==> config.mk <==
export PLATFORM = ihp-sg13g2
export DESIGN_NAME = rs_enc_flex
export DESIGN_NICKNAME = d
export VERILOG_FILES = /design/src/rtl/rs_pkg.sv /design/src/rtl/gf_mul_var.sv /design/src/rtl/rs_enc_flex.sv
export SDC_FILE = /design/constraint.sdc
export NUM_CORES = 2
export LEC_CHECK = 0
export ABC_AREA = 1
export BUFFER_PORTS_ARGS = -buffer_cell sg13g2_buf_2
export CELL_PAD_IN_SITES_DETAIL_PLACEMENT = 0
export CELL_PAD_IN_SITES_GLOBAL_PLACEMENT = 2
export CORE_MARGIN = 22
export CORE_UTILIZATION = 44
export DETAILED_ROUTE_END_ITERATION = 10
export HOLD_SLACK_MARGIN = 0.03
export PLACE_DENSITY = 0.95
export SETUP_SLACK_MARGIN = 0.4
export SLEW_MARGIN = 20
export SYNTH_ARGS = -nofsm -noshare
export SYNTH_HDL_FRONTEND = slang
export SYNTH_SLANG_ARGS = --single-unit
==> constraint.sdc <==
create_clock -name clk -period 7.1 [get_ports clk]
set_input_delay 2.13 -clock clk [delete_from_list [all_inputs] [get_ports clk]]
set_output_delay 2.13 -clock clk [all_outputs]
set_load 0.02 [all_outputs]
==> src/rtl/rs_pkg.sv <==
// Shared definitions for the RS encoder: field polynomial, generator tables and FSM states.
// Generator tables are built at elaboration as prod_{i<nsym} (x + alpha^i), monic term omitted.
package rs_pkg;

  localparam int RS_SYM_W    = 10;
  localparam int RS_NSYM_MAX = 30;
  localparam int NSYM_KP4    = 30;
  localparam int NSYM_KR4    = 14;

  localparam logic [RS_SYM_W:0] PRIM_POLY = 11'h409;

  typedef enum logic [1:0] {IDLE, MSG, PARITY} state_t;

  typedef logic [RS_NSYM_MAX-1:0][RS_SYM_W-1:0] gtab_t;

  function automatic logic [RS_SYM_W-1:0] gf_mul(input logic [RS_SYM_W-1:0] a,
                                                 input logic [RS_SYM_W-1:0] b);
    logic [RS_SYM_W-1:0] acc;
    logic [RS_SYM_W-1:0] xs;
    acc = '0;
    xs  = a;
    for (int i = 0; i < RS_SYM_W; i++) begin
      if (b[i]) acc = acc ^ xs;
      xs = xs[RS_SYM_W-1] ? ((xs << 1) ^ PRIM_POLY[RS_SYM_W-1:0]) : (xs << 1);
    end
    return acc;
  endfunction

  function automatic gtab_t gen_poly(input int nsym);
    logic [RS_SYM_W-1:0] g [RS_NSYM_MAX+1];
    logic [RS_SYM_W-1:0] root;
    gtab_t t;
    for (int j = 0; j <= RS_NSYM_MAX; j++) g[j] = '0;
    g[0] = RS_SYM_W'(1);
    root = RS_SYM_W'(1);
    for (int i = 0; i < nsym; i++) begin
      for (int j = RS_NSYM_MAX; j > 0; j--) g[j] = g[j-1] ^ gf_mul(g[j], root);
      g[0] = gf_mul(g[0], root);
      root = gf_mul(root, RS_SYM_W'(2));
    end
    for (int j = 0; j < RS_NSYM_MAX; j++) t[j] = (j < nsym) ? g[j] : '0;
    return t;
  endfunction

  localparam gtab_t G_KP4 = gen_poly(NSYM_KP4);
  localparam gtab_t G_KR4 = gen_poly(NSYM_KR4);

endpackage

==> src/rtl/gf_mul_var.sv <==
// Variable-coefficient GF(2^SYM_W) multiplier: shift-and-add with reduction by POLY.
module gf_mul_var #(
  parameter int              SYM_W = 10,
  parameter logic [SYM_W:0]  POLY  = 11'h409
) (
  input  logic [SYM_W-1:0] a,
  input  logic [SYM_W-1:0] b,
  output logic [SYM_W-1:0] p
);

  function automatic logic [SYM_W-1:0] mul(input logic [SYM_W-1:0] x,
                                           input logic [SYM_W-1:0] y);
    logic [SYM_W-1:0] acc;
    logic [SYM_W-1:0] xs;
    acc = '0;
    xs  = x;
    for (int i = 0; i < SYM_W; i++) begin
      if (y[i]) acc = acc ^ xs;
      xs = xs[SYM_W-1] ? ((xs << 1) ^ POLY[SYM_W-1:0]) : (xs << 1);
    end
    return acc;
  endfunction

  assign p = mul(a, b);

endmodule

==> src/rtl/rs_enc_flex.sv <==
// Dual-mode (KP4 / KR4) systematic RS encoder with valid/ready on both sides and shortened-code support.
//   state  | meaning
//   IDLE   | waiting for sop; non-sop symbols are swallowed
//   MSG    | message symbols pass straight through while the parity LFSR runs
//   PARITY | parity symbols shifted out from the top of the LFSR, input stalled
module rs_enc_flex import rs_pkg::*; #(
  parameter int SYM_W    = RS_SYM_W,
  parameter int K        = 514,
  parameter int NSYM_MAX = RS_NSYM_MAX,
  parameter int CNT_W    = 10
) (
  input  logic             clk,
  input  logic             rst_n,
  input  logic             mode,
  input  logic             in_valid,
  output logic             in_ready,
  input  logic             in_sop,
  input  logic             in_eop,
  input  logic [SYM_W-1:0] in_data,
  output logic             out_valid,
  input  logic             out_ready,
  output logic             out_sop,
  output logic             out_eop,
  output logic [SYM_W-1:0] out_data,
  output logic             err_len
);

  localparam int                NSYM_W = $clog2(NSYM_MAX + 1);
  localparam logic [CNT_W-1:0]  K_C    = CNT_W'(K);
  localparam logic [NSYM_W-1:0] NS_KP4 = NSYM_W'(NSYM_KP4);
  localparam logic [NSYM_W-1:0] NS_KR4 = NSYM_W'(NSYM_KR4);

  state_t              state;
  logic                rdy_en;
  logic [CNT_W-1:0]    count, cnt_sat, cnt_next;
  logic [NSYM_W-1:0]   nsym_q, nsym_eff, par_cnt;
  logic [SYM_W-1:0]    sh     [NSYM_MAX];
  logic [SYM_W-1:0]    g_sel  [NSYM_MAX];
  logic [SYM_W-1:0]    prod   [NSYM_MAX];
  logic [SYM_W-1:0]    top_sym, fb;
  logic                msg_xfer, last, cnt_full;

  // In IDLE the sop symbol must already use the mode it arrives with.
  assign nsym_eff = (state == IDLE) ? (mode ? NS_KR4 : NS_KP4) : nsym_q;
  assign top_sym  = sh[nsym_q - 1'b1];
  assign fb       = (state == MSG) ? (in_data ^ top_sym) : in_data;

  always_comb begin
    for (int j = 0; j < NSYM_MAX; j++)
      g_sel[j] = (nsym_eff == NS_KR4) ? G_KR4[j] : G_KP4[j];
  end

  for (genvar j = 0; j < NSYM_MAX; j++) begin : g_mul
    gf_mul_var #(.SYM_W(SYM_W), .POLY(PRIM_POLY)) u_mul (
      .a(fb),
      .b(g_sel[j]),
      .p(prod[j])
    );
  end

  assign cnt_sat  = (count == K_C) ? count : count + 1'b1;
  assign cnt_next = (state == IDLE) ? CNT_W'(1) : cnt_sat;
  assign cnt_full = (cnt_next == K_C);
  assign last     = in_eop | cnt_full;
  assign msg_xfer = in_valid & in_ready & ((state == MSG) | in_sop);

  always_comb begin
    in_ready  = rdy_en & out_ready & (state != PARITY);
    out_valid = 1'b0;
    out_sop   = 1'b0;
    out_eop   = 1'b0;
    out_data  = in_data;
    case (state)
      IDLE: begin
        out_valid = rdy_en & in_valid & in_sop;
        out_sop   = in_sop;
      end
      MSG:    out_valid = in_valid;
      PARITY: begin
        out_valid = 1'b1;
        out_data  = top_sym;
        out_eop   = (par_cnt == '0);
      end
      default: ;
    endcase
  end

  always_ff @(posedge clk or negedge rst_n) begin
    if (!rst_n) begin
      state   <= IDLE;
      rdy_en  <= 1'b0;
      count   <= '0;
      nsym_q  <= NS_KP4;
      par_cnt <= '0;
      err_len <= 1'b0;
      for (int j = 0; j < NSYM_MAX; j++) sh[j] <= '0;
    end else begin
      rdy_en  <= 1'b1;
      err_len <= msg_xfer & last & (in_eop ^ cnt_full);
      if (msg_xfer) begin
        sh[0] <= prod[0];
        for (int j = 1; j < NSYM_MAX; j++)
          sh[j] <= (NSYM_W'(j) < nsym_eff) ? (sh[j-1] ^ prod[j]) : '0;
        count <= cnt_next;
        if (state == IDLE) nsym_q <= nsym_eff;
        if (last) begin
          state   <= PARITY;
          par_cnt <= nsym_eff - 1'b1;
        end else begin
          state   <= MSG;
        end
      end else if (state == PARITY && out_ready) begin
        sh[0] <= '0;
        for (int j = 1; j < NSYM_MAX; j++)
          sh[j] <= (NSYM_W'(j) < nsym_q) ? sh[j-1] : '0;
        if (par_cnt == '0) begin
          state <= IDLE;
          count <= '0;
        end else begin
          par_cnt <= par_cnt - 1'b1;
          count   <= cnt_sat;
        end
      end
    end
  end

endmodule

==> ihp-sg13g2_excerpts/config.mk <==
# Some lines of ihp-sg13g2/config.mk
# The design's config.mk overrides what is set with ?=.
export DONT_USE_CELLS += \
sg13g2_lgcp_1 \
sg13g2_sighold \
sg13g2_slgcp_1 \
sg13g2_dfrbp_2
export CORE_MARGIN ?= 17.5
export PLACE_DENSITY ?= 0.65
export MIN_ROUTING_LAYER    ?= Metal2
export MAX_ROUTING_LAYER    ?= Metal5
==> ihp-sg13g2_excerpts/tech.lef <==
# Some lines of ihp-sg13g2/lef/sg13g2_tech.lef
LAYER Metal1
  TYPE ROUTING ;
  DIRECTION HORIZONTAL ;
  PITCH 0.42 ;
  WIDTH 0.16 ;
END Metal1
LAYER Metal2
  TYPE ROUTING ;
  DIRECTION VERTICAL ;
  PITCH 0.48 ;
  WIDTH 0.20 ;
END Metal2
LAYER Metal3
  TYPE ROUTING ;
  DIRECTION HORIZONTAL ;
  PITCH 0.42 ;
  WIDTH 0.20 ;
END Metal3
LAYER Metal4
  TYPE ROUTING ;
  DIRECTION VERTICAL ;
  PITCH 0.48 ;
  WIDTH 0.20 ;
END Metal4
LAYER Metal5
  TYPE ROUTING ;
  DIRECTION HORIZONTAL ;
  PITCH 0.42 ;
  WIDTH 0.20 ;
END Metal5
# Some lines of ihp-sg13g2/lef/sg13g2_stdcell.lef
SITE CoreSite
  CLASS CORE ;
  SIZE 0.48 BY 3.78 ;
END CoreSite
==> ihp-sg13g2_excerpts/setRC.tcl <==
# Some lines of ihp-sg13g2/setRC.tcl
# kohm/um and pF/um, for estimates until the routed wires are extracted.
set_layer_rc -layer Metal2 -resistance 2.53519E-03 -capacitance 1.69121E-04
set_layer_rc -layer Metal3 -resistance 1.54329E-03 -capacitance 1.82832E-04
set_layer_rc -layer Metal4 -resistance 6.31424E-04 -capacitance 1.66454E-04
set_layer_rc -layer Metal5 -resistance 6.84051E-04 -capacitance 8.57431E-05
set_wire_rc -signal -resistance 2.07259E-03 -capacitance 1.73072E-04
set_wire_rc -clock -resistance 2.48603E-03 -capacitance 1.44812E-04
==> ihp-sg13g2_excerpts/cells.lib <==
/* Excerpt of the cell library that the flow read, with its values unchanged. It holds, for a
   selection of cell families, the type with the most total area after synthesis. Some cells of the
   worst setup path after layout are included. Some of that path's arcs have their delay table, with
   only the index points near the path's slews and loads. Of an arc's conditions, only those that
   set its delay on the path are kept. Other cells, attributes and tables are omitted. */
/* ihp-sg13g2/lib/sg13g2_stdcell_typ_1p20V_25C.lib */
library (sg13g2_stdcell_typ_1p20V_25C) {
  delay_model : table_lookup;
  capacitive_load_unit (1,pf);
  leakage_power_unit : "1pW";
  time_unit : "1ns";
  voltage_unit : "1V";
  input_threshold_pct_fall : 50;
  input_threshold_pct_rise : 50;
  nom_temperature : 25;
  nom_voltage : 1.2;
  output_threshold_pct_fall : 50;
  output_threshold_pct_rise : 50;
  slew_lower_threshold_pct_fall : 20;
  slew_lower_threshold_pct_rise : 20;
  slew_upper_threshold_pct_fall : 80;
  slew_upper_threshold_pct_rise : 80;
  operating_conditions (sg13g2_stdcell_typ_1p20V_25C) {
    process : 1;
    temperature : 25;
    voltage : 1.2;
  }
  lu_table_template (TIMING_DELAY_7x7ds1) {
    variable_1 : input_net_transition;
    variable_2 : total_output_net_capacitance;
  }
  cell (sg13g2_a21oi_1) {
    area : 9.072;
    pin (Y) {
      direction : "output";
      function : "!((A1*A2)+B1)";
      timing () {
        related_pin : "B1";
        timing_sense : negative_unate;
        timing_type : combinational;
        when : "(A1 * !A2)";
        cell_rise (TIMING_DELAY_7x7ds1) {
          index_1 ("0.0186, 0.0966");
          index_2 ("0.001, 0.0234, 0.039");
          values ( \
            "0.0442518, 0.177882, 0.26846", \
            "0.0714742, 0.213119, 0.303945" \
          );
        }
      }
    }
    pin (A1) {
      direction : "input";
      capacitance : 0.00301392;
    }
    pin (A2) {
      direction : "input";
      capacitance : 0.00304949;
    }
    pin (B1) {
      direction : "input";
      capacitance : 0.00287829;
    }
  }
  cell (sg13g2_and3_1) {
    area : 12.7008;
    pin (X) {
      direction : "output";
      function : "(A*B*C)";
      timing () {
        related_pin : "C";
        timing_sense : positive_unate;
        timing_type : combinational;
        cell_rise (TIMING_DELAY_7x7ds1) {
          index_1 ("0.0186, 0.0966");
          index_2 ("0.001, 0.0234, 0.039");
          values ( \
            "0.102966, 0.178324, 0.22243", \
            "0.132, 0.208011, 0.252019" \
          );
        }
      }
    }
    pin (A) {
      direction : "input";
      capacitance : 0.00253572;
    }
    pin (B) {
      direction : "input";
      capacitance : 0.00251441;
    }
    pin (C) {
      direction : "input";
      capacitance : 0.00252248;
    }
  }
  cell (sg13g2_buf_1) {
    area : 7.2576;
    pin (X) {
      direction : "output";
      function : "A";
      timing () {
        related_pin : "A";
        timing_sense : positive_unate;
        timing_type : combinational;
        cell_fall (TIMING_DELAY_7x7ds1) {
          index_1 ("0.0966, 0.174, 0.3294");
          index_2 ("0.0234, 0.039, 0.0648");
          values ( \
            "0.142136, 0.177085, 0.234525", \
            "0.163464, 0.198522, 0.256115", \
            "0.194589, 0.229552, 0.287209" \
          );
        }
      }
    }
    pin (A) {
      direction : "input";
      capacitance : 0.00226339;
    }
  }
  cell (sg13g2_dfrbpq_1) {
    area : 48.9888;
    cell_leakage_power : 510.516;
    pin (Q) {
      direction : "output";
      function : "IQ";
    }
    pin (CLK) {
      direction : "input";
      capacitance : 0.00276968;
    }
    pin (D) {
      direction : "input";
      capacitance : 0.00141962;
    }
    pin (RESET_B) {
      direction : "input";
      capacitance : 0.00508666;
    }
    ff (IQ,IQN) {
      clear : "RESET_B'";
      clocked_on : "CLK";
      next_state : "D";
    }
  }
  cell (sg13g2_inv_1) {
    area : 5.4432;
    pin (Y) {
      direction : "output";
      function : "!(A)";
      timing () {
        related_pin : "A";
        timing_sense : negative_unate;
        timing_type : combinational;
        cell_fall (TIMING_DELAY_7x7ds1) {
          index_1 ("0.3294, 0.6408");
          index_2 ("0.001, 0.0234, 0.039, 0.0648");
          values ( \
            "0.0639681, 0.20284, 0.259958, 0.33725", \
            "0.0825663, 0.278092, 0.355484, 0.457674" \
          );
        }
      }
    }
    pin (A) {
      direction : "input";
      capacitance : 0.00286745;
    }
  }
  cell (sg13g2_nand2_1) {
    area : 7.2576;
    cell_leakage_power : 81.2456;
    pin (Y) {
      direction : "output";
      function : "!(A*B)";
      timing () {
        related_pin : "A";
        timing_sense : negative_unate;
        timing_type : combinational;
        cell_fall (TIMING_DELAY_7x7ds1) {
          index_1 ("0.0186, 0.0966, 0.174");
          index_2 ("0.001, 0.0234");
          values ( \
            "0.0301493, 0.124142", \
            "0.0529312, 0.165599", \
            "0.0657727, 0.201198" \
          );
        }
      }
    }
    pin (A) {
      direction : "input";
      capacitance : 0.00288593;
    }
    pin (B) {
      direction : "input";
      capacitance : 0.00297812;
    }
  }
  cell (sg13g2_nor2_1) {
    area : 7.2576;
    pin (Y) {
      direction : "output";
      function : "!(A+B)";
      timing () {
        related_pin : "B";
        timing_sense : negative_unate;
        timing_type : combinational;
        cell_rise (TIMING_DELAY_7x7ds1) {
          index_1 ("0.0966, 0.174, 0.3294");
          index_2 ("0.001, 0.0234, 0.039, 0.0648, 0.108");
          values ( \
            "0.0583183, 0.203188, 0.293381, 0.442158, 0.690831", \
            "0.0706742, 0.236449, 0.327929, 0.476635, 0.725244", \
            "0.0875366, 0.294866, 0.395804, 0.54924, 0.798443" \
          );
        }
      }
    }
    pin (A) {
      direction : "input";
      capacitance : 0.00304068;
    }
    pin (B) {
      direction : "input";
      capacitance : 0.00291906;
    }
  }
  cell (sg13g2_xnor2_1) {
    area : 14.5152;
    cell_leakage_power : 194.767;
    pin (Y) {
      direction : "output";
      function : "!(A^B)";
    }
    pin (A) {
      direction : "input";
      capacitance : 0.00562179;
    }
    pin (B) {
      direction : "input";
      capacitance : 0.00508831;
    }
  }
}
* The excerpt's cells in the synthesized netlist
** Cells by type
- dfrbpq_1 :: number 324, total area 15872.4 µm²
- nand2_1 :: number 711, total area 5160.2 µm²
- xnor2_1 :: number 344, total area 4993.2 µm²
- a21oi_1 :: number 484, total area 4390.8 µm²
- nor2_1 :: number 336, total area 2438.6 µm²
- inv_1 :: number 431, total area 2346.0 µm²
- buf_1 :: number 255, total area 1850.7 µm²
- and3_1 :: number 17, total area 215.9 µm²
- other types (29) :: number 1610, total area 17519.1 µm²
- total :: number 4512, total area 54786.9 µm²

* Slew, load and delay along the final worst setup path
Extracted parasitics: loads include the wires, and delays are computed at the effective capacitance, not at the whole load.
** Start of the path
- Kind :: input to register
- Arrival at the input port :: 2.1300 ns
** Arcs
- buf_2 :: arc A -> X, edges rise -> rise, input wire delay 0.0001 ns, input transition 0.0001 ns, output load 0.0164 pF, arc delay 0.0705 ns
- and3_1 :: arc C -> X, edges rise -> rise, input wire delay 0.0005 ns, input transition 0.0430 ns, output load 0.0151 pF, arc delay 0.1594 ns
- and2_1 :: arc A -> X, edges rise -> rise, input wire delay 0.0001 ns, input transition 0.0774 ns, output load 0.0142 pF, arc delay 0.1313 ns
- nand2_1 :: arc A -> Y, edges rise -> fall, input wire delay 0.0002 ns, input transition 0.0691 ns, output load 0.0186 pF, arc delay 0.1280 ns
- buf_1 :: arc A -> X, edges fall -> fall, input wire delay 0.0001 ns, input transition 0.1205 ns, output load 0.0375 pF, arc delay 0.1801 ns
- nor2_1 :: arc B -> Y, edges fall -> rise, input wire delay 0.0006 ns, input transition 0.1218 ns, output load 0.0434 pF, arc delay 0.3294 ns
- inv_1 :: arc A -> Y, edges rise -> fall, input wire delay 0.0016 ns, input transition 0.3669 ns, output load 0.0497 pF, arc delay 0.3042 ns
- nor2_1 :: arc B -> Y, edges fall -> rise, input wire delay 0.0012 ns, input transition 0.2252 ns, output load 0.0453 pF, arc delay 0.3865 ns
- inv_1 :: arc A -> Y, edges rise -> fall, input wire delay 0.0011 ns, input transition 0.3913 ns, output load 0.0624 pF, arc delay 0.3515 ns
- nor2_1 :: arc B -> Y, edges fall -> rise, input wire delay 0.0031 ns, input transition 0.2714 ns, output load 0.0530 pF, arc delay 0.4514 ns
- inv_1 :: arc A -> Y, edges rise -> fall, input wire delay 0.0018 ns, input transition 0.4572 ns, output load 0.0210 pF, arc delay 0.2164 ns
- nor2_1 :: arc B -> Y, edges fall -> rise, input wire delay 0.0003 ns, input transition 0.1772 ns, output load 0.0127 pF, arc delay 0.1582 ns
- buf_1 :: arc A -> X, edges rise -> rise, input wire delay 0.0001 ns, input transition 0.1411 ns, output load 0.0723 pF, arc delay 0.2966 ns
- nand3_1 :: arc C -> Y, edges rise -> fall, input wire delay 0.0023 ns, input transition 0.2979 ns, output load 0.0281 pF, arc delay 0.3153 ns
- and3_1 :: arc A -> X, edges fall -> fall, input wire delay 0.0010 ns, input transition 0.2636 ns, output load 0.0039 pF, arc delay 0.1432 ns
- a21oi_1 :: arc B1 -> Y, edges fall -> rise, input wire delay 0.0000 ns, input transition 0.0318 ns, output load 0.0038 pF, arc delay 0.0659 ns
** End of the path
- Arrival :: 5.8322 ns
- Data required time :: 7.2655 ns
- Slack :: 1.4333 ns

==> impl_metrics.tcl <==
set metrics [dict create \
    antenna_found_initial 0 \
    worstPathArrival_ns 5.83 \
    rrSetupSlack_ns 1.59 \
    wl_metal3_um 93300 \
    cts_root_buf "buf_16" \
    n_antenna_cell 0 \
    fin_crit_ns 5.67 \
    ctsLongestPathBuffers 3 \
    gp_congestion 0.750 \
    path_buf_inv 6 \
    reg2reg_to "sh[182]" \
    tap-cell-count 0 \
    skew_ns 0.00883 \
    dpl.cell_count 4533 \
    period_share_pct 79.8 \
    viasPerCell 7.73 \
    stdcell_count 4591 \
    hold_path.class "reg -> reg" \
    placementRows 93 \
    synth_seq_area_share_pct 29.0 \
    worstSetupStartpointType "input pin" \
    synth_area_um2 54800 \
    synth-seq-cells 324 \
    grt_usage_pct 17.0 \
    synth_area_leaders "dfrbpq_1, nand2_1, xnor2_1" \
    insertion_delay_ns 0.30 \
    synth.top_cell.area_share_pct 29.0 \
    cp_num_cells 16 \
    cts_buffers 50 \
    path_delay_family "simple AND/OR/NAND/NOR gates" \
    slew_headroom_pct 64.1 \
    nNetsFinal 4602 \
    drv_fanout 0 \
    wl_um 214000 \
    cts.sinks 324 \
    io_buffers 31 \
    rsz0062_at_grt "false" \
    drt.antenna.violating_nets 0 \
    h-tree-depth 3 \
    startpoint "out_ready" \
    endpoint_kind "flop" \
    die_x_um 397 \
    cts_tree "built" \
    rr_worst_depth 30 \
    crit_path_top_delay_cell "nor2_1" \
    wl_metal4_um 34400 \
    hpwl_um 179000 \
    holdWs_ns 0.296 \
    start_util_pct 44.2 \
    fmax_mhz 176 \
    r2r_start "nsym_q[0]" \
    grt_pass1_wl_um 288000 \
    grt_max_degree 9 \
    synth_cell_types 37 \
    areaGrowthSynthToFinish_pct 1.87 \
    crit_chain "buf_2 > and3_1 > and2_1 > nand2_1 > buf_1 > nor2_1 > inv_1 > nor2_1 > inv_1 > nor2_1 > inv_1 > nor2_1 > buf_1 > nand3_1 > and3_1 > a21oi_1" \
    worst_pin_slew_ns 0.900 \
    crit_end "sh[36]" \
    finalSetupTns_ns 0 \
    max-cap-violations 0 \
    pin_count 32 \
    crit_path_frequent_cell "nor2_1" \
    cp_data_required_time_ns 7.27 \
    drtPass1Iterations 7 \
    max_stage_delay_ns 0.45 \
    routed-via-count 35500 \
    yosysWarnings 1 \
    syn_inst 4512 \
    syn_area_per_cell_um2 12.1 \
    worstSetupPathType "in -> reg" \
    hold_buffers 0 \
    synthFlopType "dfrbpq_1" \
    drt_iter0_drc 4315 \
    hold_viol 0 \
    coreArea_um2 124000 \
    syn_nets 4529 \
    cts_resized 0 \
    metal2Wirelength_um 78700 \
    die_h_um 397 \
    grt_pass1_vias 32300 \
    outcome "finished, final reports clean" \
    setup_violations 0 \
    dieArea_um2 158000 \
    cts_setup_buffers 0 \
    drt_drc_violations_left 0 \
    yosysTopAreaCell "dfrbpq_1" \
    clk_pin_slew_ns 0.02 \
    worstPathMaxFanout 8 \
    layout-drive-gt1-share_pct 5.10 \
    overflow 0 \
    routedWlPerCell_um 46.6 \
    drv_slew 0 \
]
placed cells by master, fill, tap and decap left out, types with 324 or more instances in the layout:
cell type	instances
a22oi_1	356
o21ai_1	371
inv_1	431
a21oi_1	484
nor2_1	336
nand3_1	324
xnor2_1	344
buf_1	420
nand2_1	711
dfrbpq_1	324
metrics by stage:
step / utilization, % / instance area, µm² / worst slack, ns
final: 45.0 / 55800 / 1.43
after global routing: 45.0 / 55800 / 1.44
after CTS: 45.0 / 55800 / 1.74
after detailed placement: 42.9 / 53200 / 1.38
after global placement: 42.9 / 53200 / 1.35
after floorplan: - / 54800 / 2.32
kinds of logic after synthesis:
group | share of synthesized area, %
buffers and inverters | 14.3
flip-flops | 29.0
AO/OA/AOI/OAI | 22.4
AND/OR/NAND/NOR | 24.4
multiplexers | 0.0662
other | 0.0132
XOR/XNOR | 9.86
synth_stat cells (3+ instances only):
master	number
buf_4	53
inv_1	431
nand3_1	324
inv_2	15
and3_1	17
buf_1	255
nand2_2	72
o21ai_1	371
dfrbpq_1	324
inv_4	15
buf_16	8
nor2b_1	12
a21o_1	35
inv_16	3
nand3b_1	35
buf_2	64
nor4_1	3
buf_8	61
xor2_1	28
nand2_1	711
nor2_1	336
inv_8	5
a22oi_1	356
and2_1	12
nor2_2	15
nor3_1	12
xnor2_1	344
a21oi_1	484
nand4_1	7
nand2b_1	83
a221oi_1	8
a21oi_2	6
final cells by class:
| class | instances | area [µm²] |
|---|---|---|
| multi-input cells | 3277 | 31100 |
| clock inverters | 1 | 10.9 |
| clock buffers | 57 | 2590 |
| tie cells | 1 | 7.26 |
| inverters | 469 | 2810 |
| repair buffers | 462 | 3430 |
| flip-flops and latches | 324 | 15900 |
| fillers | 7939 | 68200 |
routing by layer:
metal | vias up | part of all wire, % | track usage, %
Metal2 | 16700 | 37 | 35.3
Metal1 | 15300 | - | -
Metal4 | 524 | 16 | 5.14
Metal5 | - | 3.6 | 1.39
Metal3 | 3009 | 44 | 27.3
worst min path at each step:
stage,start,to,slack [ns],cells past startpoint
detailed placement,sh[0],sh[0],0.29,2
global placement,sh[3],sh[3],0.29,2
finish,sh[3],sh[3],0.30,2
CTS,sh[3],sh[3],0.30,2
floorplan,sh[3],sh[3],0.27,2
global route,sh[1],sh[1],0.31,2
tightest hold or removal path, cell delays in order, from the launching register on:
cell and delay (ns):
dfrbpq_1 0.18, nand2_1 0.04, o21ai_1 0.04
sequential cells by signal, indices dropped and copies added, names as in the netlist:
register  flops
rdy_en        1
err_len       1
sh          300
state         2
nsym_q        5
par_cnt       5
count        10
Power is not shown: default switching activity piles up to over one toggle a cycle in this logic, so the estimate is an artifact.
